## src/rtl/fa_arbiter.sv

```systemverilog
`default_nettype none
// ============================================================================
// Module  : fa_arbiter
// Brief   : Shares one external final_adder between NREQ requesters; three-state
//           IDLE/CALC/RESP sequencer with registered response and op counter.
//           Define FA_ARB_RR_EN for round-robin grant, else fixed priority (idx 0 wins).
// Revision: 1.0 - initial release
// ============================================================================
module fa_arbiter #(
  parameter int NREQ = 4,
  parameter int W    = 10
) (
  input  logic                     clk,
  input  logic                     rst_n,
  input  logic [NREQ-1:0]          req_valid,
  output logic [NREQ-1:0]          req_ready,
  input  logic [NREQ*W-1:0]        req_a,
  input  logic [NREQ*W-1:0]        req_b,
  output logic [W-1:0]             adder_a,
  output logic [W-1:0]             adder_b,
  input  logic [W-1:0]             adder_s,
  input  logic                     adder_cout,
  output logic                     rsp_valid,
  input  logic                     rsp_ready,
  output logic [$clog2(NREQ)-1:0]  rsp_id,
  output logic [W-1:0]             rsp_sum,
  output logic                     rsp_cout,
  output logic                     busy,
  output logic [15:0]              op_count
);

  localparam int IDW = $clog2(NREQ);

  typedef enum logic [1:0] {
    S_IDLE = 2'd0,
    S_CALC = 2'd1,
    S_RESP = 2'd2
  } state_t;

  state_t          r_state;
  logic [W-1:0]    r_op_a;
  logic [W-1:0]    r_op_b;
  logic [IDW-1:0]  r_id;
  logic            r_rsp_valid;
  logic [IDW-1:0]  r_rsp_id;
  logic [W-1:0]    r_rsp_sum;
  logic            r_rsp_cout;
  logic [15:0]     r_op_count;

  logic            w_found;
  logic [IDW-1:0]  w_win;
  logic            w_grant;

`ifdef FA_ARB_RR_EN
  logic [IDW-1:0]  r_ptr;
  logic [IDW-1:0]  w_idx;

  function automatic logic [IDW-1:0] f_wrap(input logic [IDW:0] v);
    return IDW'((v >= (IDW+1)'(NREQ)) ? v - (IDW+1)'(NREQ) : v);
  endfunction

  // Scan upward from the pointer; the first valid requester wins.
  always_comb begin
    w_found = 1'b0;
    w_win   = '0;
    w_idx   = '0;
    for (int i = 0; i < NREQ; i++) begin
      w_idx = f_wrap({1'b0, r_ptr} + (IDW+1)'(i));
      if (!w_found && req_valid[w_idx]) begin
        w_found = 1'b1;
        w_win   = w_idx;
      end
    end
  end
`else
  always_comb begin
    w_found = |req_valid;
    w_win   = '0;
    for (int i = NREQ - 1; i >= 0; i--) begin
      if (req_valid[i]) begin
        w_win = IDW'(i);
      end
    end
  end
`endif

  // Grant only from IDLE, so a response handshake can never overlap an accept.
  assign w_grant   = w_found && (r_state == S_IDLE) && rst_n;
  assign req_ready = w_grant ? (NREQ'(1) << w_win) : '0;

  assign adder_a   = r_op_a;
  assign adder_b   = r_op_b;
  assign rsp_valid = r_rsp_valid;
  assign rsp_id    = r_rsp_id;
  assign rsp_sum   = r_rsp_sum;
  assign rsp_cout  = r_rsp_cout;
  assign busy      = (r_state != S_IDLE);
  assign op_count  = r_op_count;

  always_ff @(posedge clk or negedge rst_n) begin
    if (!rst_n) begin
      r_state     <= S_IDLE;
      r_op_a      <= '0;
      r_op_b      <= '0;
      r_id        <= '0;
      r_rsp_valid <= 1'b0;
      r_rsp_id    <= '0;
      r_rsp_sum   <= '0;
      r_rsp_cout  <= 1'b0;
      r_op_count  <= '0;
`ifdef FA_ARB_RR_EN
      r_ptr       <= '0;
`endif
    end else begin
      case (r_state)
        S_IDLE: begin
          if (w_found) begin
            r_op_a  <= req_a[w_win*W +: W];
            r_op_b  <= req_b[w_win*W +: W];
            r_id    <= w_win;
`ifdef FA_ARB_RR_EN
            r_ptr   <= f_wrap({1'b0, w_win} + (IDW+1)'(1));
`endif
            r_state <= S_CALC;
          end
        end
        S_CALC: begin
          r_rsp_sum   <= adder_s;
          r_rsp_cout  <= adder_cout;
          r_rsp_id    <= r_id;
          r_rsp_valid <= 1'b1;
          r_state     <= S_RESP;
        end
        S_RESP: begin
          if (rsp_ready) begin
            r_rsp_valid <= 1'b0;
            r_op_count  <= r_op_count + 16'd1;
            r_state     <= S_IDLE;
          end
        end
        default: r_state <= S_IDLE;
      endcase
    end
  end

endmodule
`default_nettype wire

```

## config.mk

```make
export PLATFORM = ihp-sg13g2
export DESIGN_NAME = fa_arbiter
export DESIGN_NICKNAME = d
export VERILOG_FILES = /design/src/rtl/fa_arbiter.sv
export SDC_FILE = /design/constraint.sdc
export NUM_CORES = 1
export LEC_CHECK = 0
export ABC_CLOCK_PERIOD_IN_PS = 1900
export BUFFER_PORTS_ARGS = -buffer_cell sg13g2_buf_2
export CAP_MARGIN = 25
export CELL_PAD_IN_SITES_DETAIL_PLACEMENT = 0
export CELL_PAD_IN_SITES_GLOBAL_PLACEMENT = 1
export CORE_UTILIZATION = 38
export DETAILED_ROUTE_END_ITERATION = 12
export PLACE_DENSITY = 0.87
export SLEW_MARGIN = 20
export SYNTH_ARGS = -nofsm -noshare
export SYNTH_HDL_FRONTEND = slang
export SYNTH_SLANG_ARGS = --single-unit
export TNS_END_PERCENT = 20
```

## constraint.sdc

```tcl
create_clock -name clk -period 1.9 [get_ports clk]
set_input_delay 0.19 -clock clk [delete_from_list [all_inputs] [get_ports clk]]
set_output_delay 0.19 -clock clk [all_outputs]
set_load 0.005 [all_outputs]
```

==> results_dict.tcl, run 1 <==
set metrics [dict create \
    status "finished clean" \
    min_path_type "in2reg" \
    antenna_found_initial 0 \
    grt_usage 0.07304 \
    port_buffers 152 \
    final_common_cell "buf_2" \
    end_kind "output port" \
    multi_input_area_mm2 0.001780 \
    grt_max_degree 9 \
    maxSlewViolCount 0 \
    chipWidth_um 146.3 \
    powerDensity_mw_per_mm2 601.9 \
    drt_drc_violations_left 0 \
    clkTransAtPathRegs_ps 50 \
    drt_iter0_drc 110 \
    synth_fp_nets 353 \
    cts-htree-levels 3 \
    hold_buffers 0 \
    drive_above_1_share 0.3750 \
    startpoint "r_state[1]$_DFFE_PN0P_" \
    r2r_end "op_count[15]$_DFFE_PN0P_" \
    rrSetupSlack_ps 570 \
    grt_setup_unrepaired "false" \
    floorplan.initialDensity 0.3871 \
    cts.root.buffer_cell "buf_4" \
    fmax_mhz 712.1 \
    firstDrtPassIters 4 \
    clockBufferDepth 2 \
    arrival_ps 1210 \
    nFillCells 709 \
    ant_nets 0 \
    critPathTopFamily "simple AND/OR/NAND/NOR gates" \
    whs_ps 142.4 \
    ys_ff_latch 54 \
    ir_drop_mv 6.591 \
    ios 153 \
    drv_cap 0 \
    finalClockSkew_ps 6.538 \
    ff2ff_path_depth 5 \
    cp_num_cells 7 \
    cts_tree "done" \
    die_h_um 146.3 \
    detail_route.wl_per_cell_um 27.24 \
    final_cell_mix "buf_2, dfrbpq_1, inv_1" \
    cp_slowest_stage_delay_ps 220 \
    hold_start "adder_s[8]" \
    cp_slowest_cell "dfrbpq_1" \
    hold_viol_final 0 \
    synth.avg_cell_area_um2 18.45 \
    worstPathMaxFanout 7 \
    cp.required_ps 1710 \
    setup_tns_ps 0 \
    yosys_warnings 1 \
    startpoint_type "flip-flop" \
    synth_seq_area_share 0.5624 \
    synthCells 255 \
    drt-total-wl_um 11770 \
    worstSetupPathType "reg2out" \
    seq_area_mm2 0.002645 \
    gp_congestion 0.5944 \
    fanout_violations 0 \
    dieArea_mm2 0.02139 \
    setup_violations 0 \
    ys_types 25 \
    max_slew.worst_pin.slew_ps 556.4 \
    synth.cell_area_mm2 0.004705 \
    nets 530 \
    post-route-period-util 0.7391 \
    path_cells "nor2_1 -> nand2b_1 -> buf_1 -> inv_1 -> nand2_1 -> nor2b_1 -> buf_2" \
    relSlewSlack 0.7781 \
    path_buf_inv 3 \
    critPathCapture "req_ready[1]" \
    p_leak_nw 400.8 \
    cts_made_buffers 9 \
    core-area_mm2 0.01215 \
    via_count 2421 \
    insertion_delay_ps 240 \
    r2r-start "r_state[1]$_DFFE_PN0P_" \
    overflow 0 \
    tapCellCount 0 \
    core.rowCount 29 \
    cts_setup_buffers 0 \
    place_hpwl_um 9704 \
    cts_sinks 54 \
    num_antenna_cells 0 \
    syn2layout_area_growth_pct 34.32 \
    cts-resized-gates 0 \
    grt_pass1_vias 2537 \
    grt_pass1_wl_um 17400 \
    viasPerCell 5.604 \
    fin_crit_ps 1404 \
]
[synthesized netlist by cell type]
master	number	area share
and4_1	1	0.0031
inv_1	30	0.035
mux2_1	13	0.050
and3_1	2	0.0054
a22oi_1	20	0.046
nand2_1	10	0.015
nor2_1	5	0.0077
nor3_1	4	0.0077
nor4_1	1	0.0023
dfrbpq_1	54	0.56
or2_1	3	0.0058
and2_1	20	0.039
buf_1	14	0.022
xor2_1	4	0.012
xnor2_1	12	0.037
nand3b_1	1	0.0027
buf_4	1	0.0031
nand3_1	3	0.0058
a21oi_1	24	0.046
nand4_1	3	0.0069
a221oi_1	21	0.065
nand2b_1	1	0.0019
o21ai_1	2	0.0039
nor4_2	1	0.0046
nor2b_1	5	0.0096
[state kept, by name (all words and copies together) (netlist names)]
signal     flops
adder_a       10
rsp_id         2
rsp_cout       1
op_count      16
rsp_valid      1
r_id           2
adder_b       10
r_state        2
rsp_sum       10
[layer usage]
layer,global-route usage,wire length [µm],up-vias
Metal5,0,0,-
Metal4,0,186,0
Metal3,0.1171,5295,46
Metal2,0.1829,6288,1075
Metal1,-,-,1300
[logic make-up (layout without fill, tap and decap cells)]
| family | count (synthesis) | after routing | synth area share |
|---|---|---|---|
| xor+xnor | 16 | 16 | 0.04937 |
| mux | 13 | 13 | 0.05014 |
| compound gates | 67 | 67 | 0.1611 |
| simple gates | 60 | 60 | 0.1176 |
| flops | 54 | 54 | 0.5624 |
| buf+inv | 45 | 222 | 0.05940 |
[final cells by class]
cell class	count	share of cell area
flip-flops and latches	54	0.4186
clock buffers	9	0.02067
clock inverters	2	0.001723
multi-input cells	156	0.2817
inverters	30	0.02584
repair buffers	181	0.2515
[through the flow]
step | utilization | total power, mW | setup slack, ps | area, µm² | instances
6_report | 0.5199 | 3.804 | 495.8 | 6320 | 432
5_1_grt | 0.5199 | 4.018 | 332.6 | 6320 | 432
4_1_cts | 0.5199 | 3.848 | 448.0 | 6320 | 432
3_5_place_dp | 0.5083 | 3.436 | 383.9 | 6178 | 421
3_3_place_gp | 0.5083 | 3.405 | 469.3 | 6178 | 421
2_1_floorplan | - | 2.862 | 808.5 | 4705 | 255
[worst min-delay path by stage]
stage / endpoint / slack (ps) / depth (start not counted)
3_3_place_gp: op_count[15]$_DFFE_PN0P_ / 270 / 1
6_report: rsp_sum[8]$_DFFE_PN0P_ / 140 / 2
3_5_place_dp: op_count[15]$_DFFE_PN0P_ / 280 / 1
4_1_cts: rsp_sum[8]$_DFFE_PN0P_ / 130 / 2
5_1_grt: rsp_sum[8]$_DFFE_PN0P_ / 110 / 2
2_1_floorplan: r_id[1]$_DFFE_PN0P_ / 260 / 2
[power by group]
group          switching, mW  internal, mW  total (mW)
Combinational          0.491         0.577        1.07
Sequential             0.163          2.16        2.32
Clock                  0.234         0.178       0.412
Total                  0.888          2.91        3.80
No activity file was read; power rests on OpenSTA's default activity.
==> run 2, diff against run 1 <==
ABC_AREA = 1   (was default)
ABC_CLOCK_PERIOD_IN_PS = 1400   (was 1900)
CORE_UTILIZATION = 35   (was 38)
PLACE_DENSITY = 0.81   (was 0.87)
clock period = 1.4 ns   (was 1.9 ns; I/O delays follow)
==> run 2 against run 1 <==
Against the previous run: worst setup slack worse by 460 ps; final area is 5.0% higher; cell count is 12% higher; critical path type is now reg2reg; synthesized cell count is 15% higher; sequential power is 35% higher; worst hold slack worse by 67 ps; sequential cell count stayed put; critical endpoint is now op_count[15]$_DFFE_PN0P_; first-iteration DRC count is 3.6% lower; non-clock buffer count is 15 higher.
==> results_dict.tcl, run 2 <==
set metrics [dict create \
    status "finished clean" \
    ant_nets 0 \
    port_buffers 152 \
    arrival_ps 1480 \
    grt_max_degree 9 \
    clkTransAtPathRegs_ps 50 \
    core.rowCount 30 \
    dieArea_mm2 0.02319 \
    max_slew.worst_pin.slew_ps 233.4 \
    ys_types 19 \
    synth.avg_cell_area_um2 16.49 \
    tapCellCount 0 \
    cts_made_buffers 9 \
    worstPathMaxFanout 4 \
    grt_pass1_wl_um 18770 \
    overflow 0 \
    floorplan.initialDensity 0.3641 \
    grt_pass1_vias 2792 \
    ir_drop_mv 15.65 \
    r2r_end "op_count[15]$_DFFE_PN0P_" \
    via_count 2605 \
    drv_cap 0 \
    nets 582 \
    synth_seq_area_share 0.5494 \
    drive_above_1_share 0.3760 \
    synth.cell_area_mm2 0.004815 \
    synth.most_common_cell "dfrbpq_1" \
    netlist.area_leader.share 0.5494 \
    grt_usage 0.07172 \
    synth_common_cells "dfrbpq_1, inv_1, nand2_1, nor2_1, a21oi_1" \
    metal3_length_um 6046 \
    min_path_type "in2reg" \
    p_leak_nw 444.7 \
    ios 153 \
    firstDrtPassIters 4 \
    setup_violations 0 \
    cts.root.buffer_cell "buf_4" \
    synthCells 292 \
    antenna_found_initial 0 \
    place_hpwl_um 10230 \
    syn2layout_area_growth_pct 37.79 \
    powerDensity_mw_per_mm2 798.5 \
    clockBufferDepth 2 \
    worstSetupPathType "reg2reg" \
    drt_drc_violations_left 0 \
    dpl_worst_slack_ps -5.482 \
    end_kind "flip-flop" \
    hold_start "rsp_ready" \
    whs_path_depth 2 \
    startpoint "op_count[1]$_DFFE_PN0P_" \
    final_common_cell "buf_2" \
    yosys_warnings 1 \
    synth.area.top_cells "dfrbpq_1, a221oi_1, a21oi_1" \
    maxSlewViolCount 0 \
    viasPerCell 5.382 \
    layout_setup_ws_ps 36.95 \
    synth_top_cell_by_area "dfrbpq_1" \
    post-route-period-util 0.9736 \
    nFillCells 806 \
    die_h_um 152.3 \
    startpoint_type "flip-flop" \
    num_antenna_cells 0 \
    holdPathEnd "r_state[1]$_DFFE_PN0P_" \
    cp.required_ps 1520 \
    largest_register_ffs 16 \
    setup_tns_ps 0 \
    detail_route.wl_per_cell_um 25.59 \
    final_cell_mix "buf_2, dfrbpq_1, inv_1" \
    cts_tree "done" \
    fin_crit_ps 1363 \
    synth_fp_nets 390 \
    wl_metal4_um 120 \
    cts_sinks 54 \
    drt-total-wl_um 12390 \
    ys_ff_latch 54 \
    core-area_mm2 0.01323 \
    fanout_violations 0 \
    drt_iter0_drc 106 \
    ff2ff_path_depth 8 \
    synth-main-ff-cell "dfrbpq_1" \
    finalClockSkew_ps 7.521 \
    drt-metal2-wl_um 6218 \
    hold_buffers 0 \
    chipWidth_um 152.3 \
    insertion_delay_ps 240 \
    whs_ps 75.37 \
    gp_congestion 0.5928 \
    cts-htree-levels 3 \
    grt_setup_unrepaired "true" \
    relSlewSlack 0.9069 \
    r2r-start "op_count[1]$_DFFE_PN0P_" \
    fmax_mhz 733.6 \
    rrSetupSlack_ps 40 \
    hold_viol_final 0 \
]
-- run 2: kinds of logic (layout without fill, tap and decap cells) --
kind of cell	count (synthesis)	count (layout)	share of synthesized area
mux	12	12	0.04522
compound gates	73	73	0.1605
simple gates	85	85	0.1443
buf+inv	59	251	0.07347
flops	54	54	0.5494
xor+xnor	9	9	0.02713
-- run 2: worst max-delay path by stage --
stage | depth (start not counted) | endpoint | slack (ps)
finish | 8 | op_count[15]$_DFFE_PN0P_ | 40
global route | 9 | op_count[14]$_DFFE_PN0P_ | -100
CTS | 10 | op_count[14]$_DFFE_PN0P_ | -2
detailed placement | 8 | op_count[15]$_DFFE_PN0P_ | -5
floorplan | 10 | op_count[14]$_DFFE_PN0P_ | 120
global placement | 8 | op_count[15]$_DFFE_PN0P_ | 60
-- run 2: final cells by class --
| type | instances | area [µm²] | area share |
|---|---|---|---|
| Multi-Input combinational cell | 179 | 1823 | 0.2748 |
| Clock inverter | 2 | 10.89 | 0.001641 |
| Sequential cell | 54 | 2651 | 0.3995 |
| Clock buffer | 9 | 130.6 | 0.01969 |
| Inverter | 44 | 244.9 | 0.03692 |
| Timing Repair Buffer | 196 | 1774 | 0.2674 |
-- run 2: metrics by stage --
| stage | instances | power, mW | area [µm²] | utilization |
|---|---|---|---|---|
| detailed placement | 468 | 4.784 | 6445 | 0.4872 |
| CTS | 480 | 5.355 | 6597 | 0.4988 |
| global route | 484 | 5.618 | 6635 | 0.5016 |
| global placement | 468 | 4.743 | 6445 | 0.4872 |
| floorplan | 292 | 3.832 | 4815 | - |
| finish | 484 | 5.299 | 6635 | 0.5016 |
-- run 2: worst max-delay path, cell delays in order, from the launching register on --
cell      delay [ps]
dfrbpq_1         230
nand2_1           90
nor2b_1          100
nand3_1          150
nor3_2           130
nand4_1          170
nor3_2           140
nand4_1          140
xnor2_1          110
-- run 2: timing repair --
item / in CTS / in global routing
setup endpoints to repair: 2 / 8
pin swaps: 0 / 6
setup buffers: 1 / 4
resized for setup: 1 / 4
-- run 2: per-layer routing --
layer / GRT usage / vias up / share of wire
Metal1: - / 1411 / -
Metal2: 0.1667 / 1172 / 0.50
Metal3: 0.1247 / 22 / 0.49
Metal4: 0 / 0 / 0.0097
Metal5: 0 / - / 0
-- run 2: power by group --
part,internal (mW),switching (mW)
Clock,0.241,0.321
Combinational,0.869,0.723
Sequential,2.93,0.215
Total,4.04,1.26
